--- src/rtl/spell_mem_pkg.sv ---
// Shared definitions for the spell memory request sequencer.
// Memory type codes (shared with memory blocks) and FSM state encoding.
package spell_mem_pkg;

    localparam logic [1:0] MemoryTypeData = 2'd0;
    localparam logic [1:0] MemoryTypeCode = 2'd1;
    localparam logic [1:0] MemoryTypeIo   = 2'd2;
    localparam logic [1:0] MemoryTypeRsvd = 2'd3;

    typedef enum logic [1:0] {
        StateIdle   = 2'd0,
        StateAccess = 2'd1,
        StateDone   = 2'd2
    } mem_state_t;

    // Reserved type never reaches the memory port.
    function automatic logic type_has_access(input logic [1:0] mtype);
        case (mtype)
            MemoryTypeData: return 1'b1;
            MemoryTypeCode: return 1'b1;
            MemoryTypeIo:   return 1'b1;
            MemoryTypeRsvd: return 1'b0;
            default:        return 1'b0;
        endcase
    endfunction

endpackage

--- src/rtl/spell_mem_rr_arb.sv ---
// 2-way round-robin arbiter: index 0 = fetch, index 1 = load/store.
// Ports: clock, reset, valid[1:0], advance (grant taken), grant[1:0] one-hot.
module spell_mem_rr_arb (
    input  logic       clock,
    input  logic       reset,
    input  logic [1:0] valid,
    input  logic       advance,
    output logic [1:0] grant
);

    logic prefer_ls;

    always_comb begin
        grant = 2'b00;
        unique case (1'b1)
            (valid == 2'b11): grant = prefer_ls ? 2'b10 : 2'b01;
            (valid == 2'b01): grant = 2'b01;
            (valid == 2'b10): grant = 2'b10;
            default:          grant = 2'b00;
        endcase
    end

    // Next contest goes to whichever side was not just served.
    always_ff @(posedge clock) begin
        if (reset) begin
            prefer_ls <= 1'b0;
        end else if (advance) begin
            prefer_ls <= grant[0];
        end
    end

endmodule

--- src/rtl/spell_mem_ctrl.sv ---
// Memory request sequencer: arbitrates fetch (if_*) and load/store (ls_*)
// requests, runs one mem_* transaction at a time, returns one-cycle rsp.
// Ports: clock, reset (sync, high); if_req_*/if_rsp_*; ls_req_*/ls_rsp_*;
// mem_select/addr/data_in/memory_type/write out, mem_data_out/ready in; busy.
// Option: define SPELL_MEM_TIMEOUT_EN to abort ACCESS after TIMEOUT_CYCLES.
module spell_mem_ctrl
    import spell_mem_pkg::*;
#(
    parameter int TIMEOUT_CYCLES = 15
) (
    input  logic       clock,
    input  logic       reset,
    input  logic       if_req_valid,
    output logic       if_req_ready,
    input  logic [7:0] if_req_addr,
    output logic       if_rsp_valid,
    output logic [7:0] if_rsp_data,
    output logic       if_rsp_err,
    input  logic       ls_req_valid,
    output logic       ls_req_ready,
    input  logic [7:0] ls_req_addr,
    input  logic [7:0] ls_req_wdata,
    input  logic [1:0] ls_req_type,
    input  logic       ls_req_write,
    output logic       ls_rsp_valid,
    output logic [7:0] ls_rsp_data,
    output logic       ls_rsp_err,
    output logic       mem_select,
    output logic [7:0] mem_addr,
    output logic [7:0] mem_data_in,
    output logic [1:0] mem_memory_type,
    output logic       mem_write,
    input  logic [7:0] mem_data_out,
    input  logic       mem_data_ready,
    output logic       busy
);

    mem_state_t state;
    logic       owner_ls;
    logic [7:0] rdata;
    logic       err;
    logic [1:0] grant;
    logic       idle;
    logic       handshake;
    logic       tmo_hit;
    logic [7:0] req_addr;
    logic [7:0] req_wdata;
    logic [1:0] req_type;
    logic       req_write;

    assign idle = (state == StateIdle);
    assign busy = !idle;

    spell_mem_rr_arb u_arb (
        .clock   (clock),
        .reset   (reset),
        .valid   ({ls_req_valid, if_req_valid}),
        .advance (handshake),
        .grant   (grant)
    );

    assign if_req_ready = idle & grant[0];
    assign ls_req_ready = idle & grant[1];
    assign handshake = (if_req_valid & if_req_ready)
                     | (ls_req_valid & ls_req_ready);

    always_comb begin
        req_addr  = if_req_addr;
        req_wdata = 8'h00;
        req_type  = MemoryTypeCode;
        req_write = 1'b0;
        if (grant[1]) begin
            req_addr  = ls_req_addr;
            req_type  = ls_req_type;
            req_write = ls_req_write;
            req_wdata = ls_req_write ? ls_req_wdata : 8'h00;
        end
    end

`ifdef SPELL_MEM_TIMEOUT_EN
    localparam int CW = ($clog2(TIMEOUT_CYCLES + 1) > 4)
                      ? $clog2(TIMEOUT_CYCLES + 1) : 4;
    logic [CW-1:0] tmo_cnt;

    // Counts completed ACCESS cycles; zeroed as ACCESS is entered.
    always_ff @(posedge clock) begin
        if (reset || handshake) begin
            tmo_cnt <= '0;
        end else if (state == StateAccess) begin
            tmo_cnt <= tmo_cnt + CW'(1);
        end
    end

    assign tmo_hit = (tmo_cnt == CW'(TIMEOUT_CYCLES - 1));
`else
    logic unused_tmo;
    assign unused_tmo = ^TIMEOUT_CYCLES;
    assign tmo_hit = 1'b0;
`endif

    always_ff @(posedge clock) begin
        if (reset) begin
            state           <= StateIdle;
            owner_ls        <= 1'b0;
            rdata           <= 8'h00;
            err             <= 1'b0;
            mem_select      <= 1'b0;
            mem_addr        <= 8'h00;
            mem_data_in     <= 8'h00;
            mem_memory_type <= 2'd0;
            mem_write       <= 1'b0;
            if_rsp_valid    <= 1'b0;
            if_rsp_data     <= 8'h00;
            if_rsp_err      <= 1'b0;
            ls_rsp_valid    <= 1'b0;
            ls_rsp_data     <= 8'h00;
            ls_rsp_err      <= 1'b0;
        end else begin
            if_rsp_valid <= 1'b0;
            ls_rsp_valid <= 1'b0;
            unique case (state)
                StateIdle: begin
                    if (handshake) begin
                        owner_ls        <= grant[1];
                        mem_addr        <= req_addr;
                        mem_data_in     <= req_wdata;
                        mem_memory_type <= req_type;
                        mem_write       <= req_write;
                        if (type_has_access(req_type)) begin
                            state      <= StateAccess;
                            mem_select <= 1'b1;
                        end else begin
                            state <= StateDone;
                            rdata <= 8'h00;
                            err   <= 1'b1;
                        end
                    end
                end
                StateAccess: begin
                    if (mem_data_ready) begin
                        state      <= StateDone;
                        mem_select <= 1'b0;
                        rdata      <= mem_write ? 8'h00 : mem_data_out;
                        err        <= 1'b0;
                    end else if (tmo_hit) begin
                        state      <= StateDone;
                        mem_select <= 1'b0;
                        rdata      <= 8'h00;
                        err        <= 1'b1;
                    end
                end
                StateDone: begin
                    state <= StateIdle;
                    if (owner_ls) begin
                        ls_rsp_valid <= 1'b1;
                        ls_rsp_data  <= rdata;
                        ls_rsp_err   <= err;
                    end else begin
                        if_rsp_valid <= 1'b1;
                        if_rsp_data  <= rdata;
                        if_rsp_err   <= err;
                    end
                end
                default: state <= StateIdle;
            endcase
        end
    end

endmodule

--- config.mk ---
export PLATFORM = ihp-sg13g2
export DESIGN_NAME = spell_mem_ctrl
export DESIGN_NICKNAME = d
export VERILOG_FILES = /design/src/rtl/spell_mem_pkg.sv /design/src/rtl/spell_mem_rr_arb.sv /design/src/rtl/spell_mem_ctrl.sv
export SDC_FILE = /design/constraint.sdc
export NUM_CORES = 1
export LEC_CHECK = 0
export ABC_AREA = 1
export BUFFER_PORTS_ARGS = -buffer_cell sg13g2_buf_2
export CAP_MARGIN = 40
export CORE_MARGIN = 20
export CORE_UTILIZATION = 35
export DETAILED_ROUTE_END_ITERATION = 6
export GPL_ROUTABILITY_DRIVEN = 0
export PLACE_DENSITY = 0.68
export SLEW_MARGIN = 5
export SYNTH_ARGS = -nofsm -noshare
export SYNTH_HDL_FRONTEND = slang
export SYNTH_SLANG_ARGS = --single-unit
--- constraint.sdc ---
create_clock -name clock -period 1.04 [get_ports clock]
set_input_delay 0.312 -clock clock [delete_from_list [all_inputs] [get_ports clock]]
set_output_delay 0.312 -clock clock [all_outputs]
set_load 0.02 [all_outputs]
# Word-level counts from Yosys, hierarchy flattened
# Index checks and enable logic that the tools add are counted.
# op_classes
n_eq_ne,12
mux,29
n_bitwise,7
reduce_logical,12
# ops
op,n
2-to-1 mux 8 bit,7
one-hot mux 8 bit (2 select lines),1
2-to-1 mux 1 bit,11
"== test 2 bit, second input constant",5
2-to-1 mux 2 bit,5
AND reduction 2 bit,4
AND reduction 4 bit,2
"== test 2 x 1 -> 1 bit, second input constant",3
one-hot mux 1 bit (2 select lines),3
one-hot mux 2 bit (3 select lines),1
bitwise AND 1 bit,4
logical NOT 2 bit,2
"inequality test 2 x 1 -> 1 bit, second input constant",2
"inequality test 2 bit, second input constant",2
one-hot mux 2 bit (2 select lines),1
OR reduction 3 bit,1
NOT 1 bit,2
nonzero test 2 bit,1
OR reduction 2 bit,1
logical NOT 1 bit,1
OR 1 bit,1
# word_totals
register_bits,53
input_bits,40
output_inout_bits,43
wordCells,76

# Logic depth before layout (Yosys ltp)
# Gate-level depths: netlist (run 1).
# depth
depth_word,12
mapped_depth,9
depth_no_buf,8

# By module
# Synthesis (run 1) repeated with hierarchy kept, for this count alone.
# unflattened
cells_unflattened,271
area_unflattened_um2,4430.5
# by_module_without_submodules
module,n_inst,cells_per_inst,area_per_inst_um2,seq_area_each_um2
spell_mem_ctrl,1,258,4272.6,2547.4
spell_mem_rr_arb,1,13,157.9,49.0

# Least setup slack after synthesis (run 1)
# OpenSTA, ideal clock, no wires.
# synth_timing
kind,input-to-reg
startpoint,in if_req_valid
endpoint,reg mem_data_in[6]
setup_ps,125
t_arrival_ps,956
required_time_ps,915
slack_ps,-41
cell_stages,9
n_path_buf,1
path_cell_list,inv_2 nand2_1 nand2_2 nand2_2 nand2_2 inv_8 buf_8 nand2_2 a21oi_2
# synth_between
elab_chain_cells,6
word_cells_on_any_way,11
cone_classes,eq/ne (3); mux (2); bitwise (5); reduce/logical (1)
# synth_lines
item,line,rtl
start: declaration,spell_mem_ctrl.sv:13,"input logic if_req_valid,"
== test 2 bit (tied with other cells),spell_mem_rr_arb.sv:18,(valid == 2'b10): grant = 2'b10;
one-hot mux 2 bit (3 select lines),spell_mem_rr_arb.sv:15,unique case (1'b1)
"bitwise AND 1 bit, on equally long branches","spell_mem_ctrl.sv:62, spell_mem_ctrl.sv:63",
"bitwise AND 1 bit, on equally long branches","spell_mem_ctrl.sv:64, spell_mem_ctrl.sv:65",
OR 1 bit,spell_mem_ctrl.sv:65,| (ls_req_valid & ls_req_ready);
AND reduction 2 bit (no source line),-,
end signal: assignment,spell_mem_ctrl.sv:126,mem_data_in <= req_wdata;
end: declaration,spell_mem_ctrl.sv:30,"output logic [7:0] mem_data_in,"
# Parallel ways exist; a longest one is shown, timed or not.
# A chain may end at the register's enable or synchronous reset.

# Final worst setup path (run 1)
# layout_timing
startpoint,reg state[1]
endpoint,out ls_req_ready
# layout_between
elab_chain_cells,2
# layout_lines
item,line,rtl
start: declaration,spell_mem_ctrl.sv:38,mem_state_t state;
start signal: assignment,spell_mem_ctrl.sv:103,state <= StateIdle;
start signal: assignment,spell_mem_ctrl.sv:130,state <= StateAccess;
start signal: assignment,spell_mem_ctrl.sv:133,state <= StateDone;
logical NOT 2 bit,spell_mem_ctrl.sv:51,assign idle = (state == StateIdle);
bitwise AND 1 bit,spell_mem_ctrl.sv:63,assign ls_req_ready = idle & grant[1];
end: declaration,spell_mem_ctrl.sv:20,"output logic ls_req_ready,"
# Every way passes these cells.

==> results of run 1 <==
## power groups by stage
| stage | Clock [uW] | Sequential, uW | Combinational [uW] |
|---|---|---|---|
| 2_1_floorplan | 0 | 3130 | 408 |
| 3_3_place_gp | 0 | 3080 | 786 |
| 3_5_place_dp | 0 | 3080 | 801 |
| 4_1_cts | 788 | 3040 | 862 |
| 5_1_grt | 862 | 3050 | 975 |
| 6_report | 755 | 3040 | 888 |
## layout make-up
class | instances | area, sq um | share of cell area, %
multi-input cells | 182 | 1620 | 25.4
clock buffers | 9 | 131 | 2.05
flip-flops and latches | 53 | 2600 | 40.9
clock inverters | 3 | 16.3 | 0.257
tie cells | 53 | 385 | 6.05
repair buffers | 135 | 1370 | 21.5
inverters | 40 | 240 | 3.77
## kinds of logic after synthesis
logic type      count (synthesis)  synth area share, %
compound gates                 72                 14.6
simple gates                  110                 20.2
other cells                     1                0.161
flops                          53                 57.4
buf+inv                        51                 7.63
## metrics by stage
step | setup TNS (ns) | cell area [sq um] | utilization [%] | power (uW) | setup slack (ns)
6_report | -0.181 | 6360 | 51.2 | 4680 | -0.0775
3_3_place_gp | -0.350 | 5990 | 48.2 | 3860 | -0.0359
5_1_grt | -0.666 | 6360 | 51.2 | 4890 | -0.166
4_1_cts | -0.225 | 6250 | 50.4 | 4690 | -0.0970
3_5_place_dp | -1.29 | 5990 | 48.2 | 3880 | -0.0602
2_1_floorplan | -0.101 | 4930 | - | 3540 | -0.0243
## metal layers
layer | global-route usage (%) | up-vias | part of all wire, %
Metal4 | 0 | 0 | 0.25
Metal5 | 0 | - | 0
Metal2 | 13.8 | 948 | 54
Metal3 | 9.65 | 8 | 46
Metal1 | - | 1274 | -
## registers in the layout, indices dropped and copies added, names as in the netlist
name and flops:
ls_rsp_err 1, if_rsp_err 1, if_rsp_valid 1, if_rsp_data 8, u_arb.prefer_ls 1, err 1, ls_rsp_data 8, mem_memory_type 2
owner_ls 1, mem_addr 8, rdata 8, ls_rsp_valid 1, mem_data_in 8, mem_write 1, state 2, mem_select 1
## layout by cell type (no fill, tap or decap)
cell / count
buf_2: 90
tiehi: 53
nand2_1: 50
dfrbpq_1: 50
inv_1: 37
a21oi_1: 35
o21ai_1: 35
buf_1: 29
nor2_2: 21
nor2_1: 16
nand2_2: 15
buf_4: 13
buf_8: 12
inv_2: 5
nand3_1: 5
dfrbpq_2: 3
a21oi_2: 2
nand2b_2: 1
inv_8: 1
nor2b_2: 1
nand4_1: 1
## worst max-delay path by stage
stage          depth (start not counted)                  start                           to
2_1_floorplan                          9           if_req_valid  mem_data_in[6]$_SDFFE_PP0P_
3_5_place_dp                           7           ls_req_valid     mem_addr[1]$_SDFFE_PP0P_
4_1_cts                                4  state[0]$_SDFFE_PP0P_                 if_req_ready
6_report                               5  state[1]$_SDFFE_PP0P_                 ls_req_ready
5_1_grt                                4  state[1]$_SDFFE_PP0P_                 if_req_ready
3_3_place_gp                           9           ls_req_valid     mem_addr[4]$_SDFFE_PP0P_
## critical path: cells and delay by family, from the launching register on
family,cells,cell delay [ns]
buf+inv,3,0.23
flops,1,0.20
simple gates,2,0.15
## what timing repair did
| item | CTS | global route |
|---|---|---|
| pin swaps | 4 | 5 |
| resized for setup | 9 | 23 |
| setup endpoints to repair | 3 | 48 |
| setup buffers | 9 | 5 |
==> run summary, run 1 <==
status - finished with violations
failing checks - setup timing
Initial Utilization - 36.4%
DRT antenna net count - 0
row count - 29
Bufs on Longest Clock Path - 2
Synth Cell Area - 4520 sq um
DRT Wirelength - 9670 um
most frequent cell after synthesis - nand2_1
critical-path cell list - nor2_2 > buf_2 > nand2_2 > inv_2 > buf_8
FF-to-FF Start - state[1]$_SDFFE_PP0P_
combinational power share - 19.0%
critical hold path startpoint - ls_req_wdata[4]
CTS buffer count - 9
Mapped Cells - 287
final setup skew - 0.00372 ns
clk sinks - 53
IO Port Bufs - 82
Clk pwr share - 16.1%
placed cells - 451
Worst Hold Depth - 3
Tot GR Track Use - 5.75%
final worst slack - -0.0775 ns
Ant. Diodes - 0
post-synth cell types - 18
pin count of the biggest net entering global routing - 9
First-pass DRT Iterations - 4
Synth top area share - 57.4%
# Taps - 0
Net Sw Power - 970 uW
Slew @ Worst Pin - 0.243 ns
Req. time, crit path - 0.73 ns
Final Hold Viols - 0
H-tree level count - 3
R2R depth - 8
Fillers - 762
WL Metal3 - 4430 um
initial DRC count - 64
P&R area growth vs syn - 40.7%
Metal2 WL - 5220 um
Leakage - 0.406 uW
Post-synth top cells - 56 x nand2_1, 53 x dfrbpq_1, 38 x inv_1, 36 x a21oi_1, 35 x o21ai_1
routed via count - 2230
RSZ-0062 raised after global routing - true
# nets final - 514
grt total ovfl - 0
Final Cycle Share - 107%
antenna violations before repair - 0
Final Max Slew Viols - 0
Worst Hold Slack - 0.251 ns
die height - 154 um
post-route minimum period - 1.12 ns
Reg2Reg Setup Slack - 0.04 ns
Hold Path End - mem_data_in[4]$_SDFFE_PP0P_
largest cells by area after synthesis - dfrbpq_1 57%, nand2_1 9.0%, a21oi_1 7.2%
Yosys reg bits - 53
Max-slew headroom - 90.3%
Floorplan Core Area - 12400 sq um
register area share after synthesis - 57.4%
Hold WC Path Type - input port to flip-flop
drt wl/cell - 20.4 um
critical path class - flip-flop to primary output
crit path DAT - 0.81 ns
VDD IR max - 0.00782 V
# DRC - 0
area of the die - 23600 sq um
Synth Flop Type - dfrbpq_1
area leader, netlist - dfrbpq_1
slowest stage cell, crit path - dfrbpq_2
Via density - 4.69
CP Capture Type - primary output
Metal4 wire length - 24 um
Yosys Warn Count - 1
first-pass GRT wire length - 15000 um
CP max stage delay - 0.20 ns
crit-path max FO - 4
PwrDens - 737 nW/um^2
sequential power share - 64.9%
worst r2r dst - mem_addr[5]$_SDFFE_PP0P_
syn avg cell area - 15.7 sq um
CP Launch Type - flip-flop
max-fanout violation count - 0
Max Freq - 895 MHz
Sw Ratio - 20.7%
clock latency at the later pin of the worst-skew pair - 0.24 ns
CTS Hold Bufs - 0
Worst-path clk slew - 0.05 ns
via count of the first global-routing pass - 2358
max cap viols - 0
Detail Placement HPWL - 7750 um
TritonCTS clock tree - done
Setup violations, final - 3
Die Wd - 154 um
Final Non-Filler Cells - 475
share of layout cells above drive strength 1 - 34.5%
Int Pwr - 3710 uW
io pins - 83
root buf cell - buf_4
Note: power is estimated with default switching activity, not from simulation.
==> run 2: changes to the inputs <==
--- a/config.mk
+++ b/config.mk
@@ -12,7 +12,7 @@
 export CORE_UTILIZATION = 35
 export DETAILED_ROUTE_END_ITERATION = 6
 export GPL_ROUTABILITY_DRIVEN = 0
-export PLACE_DENSITY = 0.68
+export PLACE_DENSITY = 0.66
 export SLEW_MARGIN = 5
 export SYNTH_ARGS = -nofsm -noshare
 export SYNTH_HDL_FRONTEND = slang
==> constraint.sdc (replaced) <==
create_clock -name clock -period 1.25 [get_ports clock]
set_input_delay 0.375 -clock clock [delete_from_list [all_inputs] [get_ports clock]]
set_output_delay 0.375 -clock clock [all_outputs]
set_load 0.02 [all_outputs]
==> run 2 against run 1 <==
- the run now ends clean
- cell count decreased by 3.6%
- utilization decreased by 2.7 points
- clock power decreased by 16%
- via count decreased by 5.5%
- global-route usage decreased by 0.43 points
- routed wire length decreased by 6.4%
- clock skew increased by 0.0014 ns
==> run summary, run 2 (synthesis results as in run 1) <==
status - complete, no violations
Total Power - 3790 uW
Max-slew headroom - 91.5%
Initial Utilization - 36.4%
utilization after layout - 48.5%
first-pass GRT wire length - 14100 um
IO Port Bufs - 82
CTS buffer count - 9
# DRC - 0
die height - 154 um
Worst-path clk slew - 0.05 ns
TritonCTS clock tree - done
Metal2 global-route usage - 13.2%
Final Max Slew Viols - 0
Final Non-Filler Cells - 458
max-fanout violation count - 0
row count - 29
routed via count - 2107
placed cells - 441
Metal4 Use GR - 0%
Leakage - 0.420 uW
commonest non-fill, non-tap cell in the layout - buf_2
Max Freq - 839 MHz
Tot GR Track Use - 5.32%
Floorplan Core Area - 12400 sq um
area of the multi-input gates - 1570 sq um
Final Hold Viols - 0
combinational power share - 16.6%
CP Capture Type - primary output
DRT Wirelength - 9060 um
Req. time, crit path - 0.88 ns
First-pass DRT Iterations - 4
R2R depth - 7
crit-path max FO - 4
Bufs on Longest Clock Path - 2
grt total ovfl - 0
Worst Setup SP - state[0]$_SDFFE_PP0P_
via count of the first global-routing pass - 2274
RSZ-0062 raised after global routing - true
Setup violations, final - 0
Hold WC Path Type - flip-flop to flip-flop
CP Launch Type - flip-flop
drt wl/cell - 19.8 um
Slew @ Worst Pin - 0.213 ns
root buf cell - buf_4
area of the die - 23600 sq um
Sequential Area - 2600 sq um
CTS Hold Bufs - 0
Via density - 4.60
Clk pwr share - 16.6%
max cap viols - 0
final setup skew - 0.00517 ns
H-tree level count - 3
post-route minimum period - 1.19 ns
Final Cycle Share - 95.4%
crit path DAT - 0.82 ns
io pins - 83
PwrDens - 629 nW/um^2
sequential power share - 66.8%
Int Pwr - 3010 uW
Ant. Diodes - 0
crit path capture - if_req_ready
clock latency at the later pin of the worst-skew pair - 0.23 ns
final worst slack - 0.0579 ns
clk sinks - 53
antenna violations before repair - 0
critical path class - flip-flop to primary output
Reg2Reg Setup Slack - 0.23 ns
# Taps - 0
Fillers - 779
Detail Placement HPWL - 7320 um
busiest layer in global routing - Metal2
Net Sw Power - 780 uW
GR Layer Usage Metal3 - 8.66%
initial DRC count - 92
worst r2r dst - mem_addr[0]$_SDFFE_PP0P_
Place WS - 0.0466 ns
pin count of the biggest net entering global routing - 9
P&R area growth vs syn - 33.4%
FF-to-FF Start - state[0]$_SDFFE_PP0P_
DRT antenna net count - 0
share of layout cells above drive strength 1 - 29.7%
Die Wd - 154 um
Sw Ratio - 20.6%
Worst Hold Slack - 0.289 ns
# nets final - 497
VDD IR max - 0.00827 V
commonest cells after routing, fill and taps aside - 90 x buf_2, 56 x nand2_1, 53 x tiehi, 51 x dfrbpq_1, 41 x inv_1
==> run 2: cell types whose count changed in the layout (fill, tap and decap cells not counted), sizes merged <==
cell  before  now
buf      144  127
==> run 2: timing repair <==
action,in CTS,in global routing
setup buffers,1,4
gates resized for setup,0,2
endpoints found under the setup margin,1,2
pin swaps,1,2
==> run 2: worst min-delay path by stage <==
| stage | startpoint | end | cells after the start |
|---|---|---|---|
| 2_1_floorplan | owner_ls$_SDFFE_PP0P_ | owner_ls$_SDFFE_PP0P_ | 2 |
| 3_3_place_gp | if_rsp_data[7]$_SDFFE_PP0P_ | if_rsp_data[7]$_SDFFE_PP0P_ | 2 |
| 3_5_place_dp | if_rsp_data[0]$_SDFFE_PP0P_ | if_rsp_data[0]$_SDFFE_PP0P_ | 2 |
| 4_1_cts | if_rsp_data[0]$_SDFFE_PP0P_ | if_rsp_data[0]$_SDFFE_PP0P_ | 2 |
| 5_1_grt | ls_req_wdata[7] | mem_data_in[7]$_SDFFE_PP0P_ | 3 |
| 6_report | ls_rsp_data[7]$_SDFFE_PP0P_ | ls_rsp_data[7]$_SDFFE_PP0P_ | 2 |
==> run 2: per-layer routing <==
metal	part of all wire [%]	routed length (um)
Metal5	0	0
Metal2	54	4890
Metal4	0.51	46
Metal3	45	4120
==> run 2: through the flow <==
step,setup TNS (ns),cell area [sq um]
floorplan,0,4900
global placement,0,5840
detailed placement,0,5840
CTS,0,5990
global route,-0.0141,6030
finish,0,6030
==> run 2: power by group through the flow <==
stage	clock network, uW	registers [uW]	logic [uW]
finish	631	2530	629
global route	720	2540	701
CTS	671	2530	627
detailed placement	0	2560	623
global placement	0	2560	613
floorplan	0	2600	324
==> run 2: layout make-up <==
type | instances | share of cell area [%]
clock buffers | 9 | 2.17
repair buffers | 118 | 18.1
clock inverters | 3 | 0.271
multi-input cells | 182 | 26.1
flip-flops and latches | 53 | 43.1
inverters | 40 | 3.85
tie cells | 53 | 6.38
==> run 2: worst max-delay path, stage by stage, from the launching register on <==
cell and delay, ns:
dfrbpq_2 0.21, nor2_2 0.10, nand3_1 0.12, inv_1 0.05, buf_2 0.10
==> run 3: changes to the inputs <==
==> constraint.sdc (replaced) <==
create_clock -name clock -period 1.27 [get_ports clock]
set_input_delay 0.381 -clock clock [delete_from_list [all_inputs] [get_ports clock]]
set_output_delay 0.381 -clock clock [all_outputs]
set_load 0.02 [all_outputs]
==> run 3 against run 2 <==
- critical endpoint unchanged
- count of clock-buffer cells in the layout did not move
- cell area fell by 0.18%
- routed wire length rose by 0.88%
- power fell by 1.7%
- sequential power fell by 2%
- non-clock buffer count fell by 4
- flip-flop and latch count did not move
- cell count fell by 0.87%
- die area did not move
==> run summary, run 3 (synthesis results as in run 1) <==
max-fanout violation count - 0
grt total ovfl - 0
Ant. Diodes - 0
Initial Utilization - 36.4%
Final Max Slew Viols - 0
Bufs on Longest Clock Path - 2
final setup skew - 0.00541 ns
clk sinks - 53
Setup violations, final - 0
# nets final - 493
CP Capture Type - primary output
DRT antenna net count - 0
Total Power - 3720 uW
io pins - 83
Max Freq - 843 MHz
CTS Hold Bufs - 0
TNS Setup - 0 ns
CP max stage delay - 0.21 ns
Worst Hold Slack - 0.288 ns
design area - 6020 sq um
Via density - 4.64
Die Wd - 154 um
Hold WC Path Type - flip-flop to flip-flop
antenna violations before repair - 0
Final Cycle Share - 93.4%
post-route minimum period - 1.19 ns
H-tree level count - 3
drt wl/cell - 20.1 um
first-pass GRT wire length - 14200 um
IO Port Bufs - 82
clock latency at the later pin of the worst-skew pair - 0.24 ns
Leakage - 0.420 uW
crit-path max FO - 4
area of the die - 23600 sq um
critical path class - flip-flop to primary output
pin count of the biggest net entering global routing - 9
root buf cell - buf_4
RSZ-0062 raised after global routing - true
DRT Wirelength - 9140 um
Detail Placement HPWL - 7590 um
P&R area growth vs syn - 33.1%
via count of the first global-routing pass - 2321
Floorplan Core Area - 12400 sq um
row count - 29
status - complete, no violations
die height - 154 um
critical-path cell list - nor2_2 > nand3_1 > inv_1 > buf_2
Tot GR Track Use - 5.43%
crit path DAT - 0.81 ns
TritonCTS clock tree - done
commonest cells after routing, fill and taps aside - 86 x buf_2, 56 x nand2_1, 53 x tiehi, 51 x dfrbpq_1, 40 x inv_1
Req. time, crit path - 0.89 ns
CP top delay family - flip-flops
commonest non-fill, non-tap cell in the layout - buf_2
Final Hold Viols - 0
First-pass DRT Iterations - 4
routed via count - 2105
VDD IR max - 0.00561 V
Post-DP Area - 5830 sq um
slowest stage cell, crit path - dfrbpq_2
# Taps - 0
crit path buf inv count - 2
Max-slew headroom - 91.8%
PwrDens - 619 nW/um^2
# DRC - 0
initial DRC count - 78
CP Launch Type - flip-flop
Slew @ Worst Pin - 0.205 ns
max cap viols - 0
Worst-path clk slew - 0.05 ns
share of layout cells above drive strength 1 - 29.7%
CTS buffer count - 9
run 3: final timing paths:
check / from / endpoint / slack (ns) / depth (start not counted)
worst max-delay path: state[0]$_SDFFE_PP0P_ / if_req_ready / 0.08 / 4
worst max register to register: state[0]$_SDFFE_PP0P_ / mem_addr[3]$_SDFFE_PP0P_ / 0.22 / 7
worst min register to register: ls_rsp_data[7]$_SDFFE_PP0P_ / ls_rsp_data[7]$_SDFFE_PP0P_ / 0.29 / 2
worst min-delay path: ls_rsp_data[7]$_SDFFE_PP0P_ / ls_rsp_data[7]$_SDFFE_PP0P_ / 0.29 / 2
run 3: metal layers:
metal / vias up / global-route usage, % / part of all wire, % / wire [um]
Metal5: - / 0 / 0 / 0
Metal2: 869 / 13.4 / 55 / 5000
Metal4: 0 / 0 / 0.24 / 22
Metal1: 1230 / - / - / -
Metal3: 6 / 8.83 / 45 / 4120
run 3: where the power goes:
part	internal, uW	switching (uW)
logic	251	359
registers	2440	53.6
clock network	268	356
run 3: tightest hold or removal path, stage by stage (launching register included):
cell and delay (ns):
dfrbpq_1 0.18, inv_1 0.03, a21oi_1 0.05
run 3: repair_timing:
action,in CTS,in global routing
setup endpoints to repair,2,2
resized for setup,0,4
pin swaps,2,3
hold endpoints to repair,0,0
setup buffers,2,1
run 3: cell type report:
type	instances	area, sq um
Tie cell	53	385
Clock buffer	9	131
Multi-Input combinational cell	182	1570
Sequential cell	53	2600
Fill cell	786	6400
Timing Repair Buffer	114	1080
Inverter	40	234
Clock inverter	3	16.3
run 3: per-stage QoR:
stage,util (%),setup slack [ns],instances
after floorplan,-,0.120,339
after global placement,46.9,0.0479,439
after global routing,48.5,-0.0113,454
after CTS,48.2,0.00494,453
after detailed placement,46.9,0.0286,439
final,48.5,0.0835,454
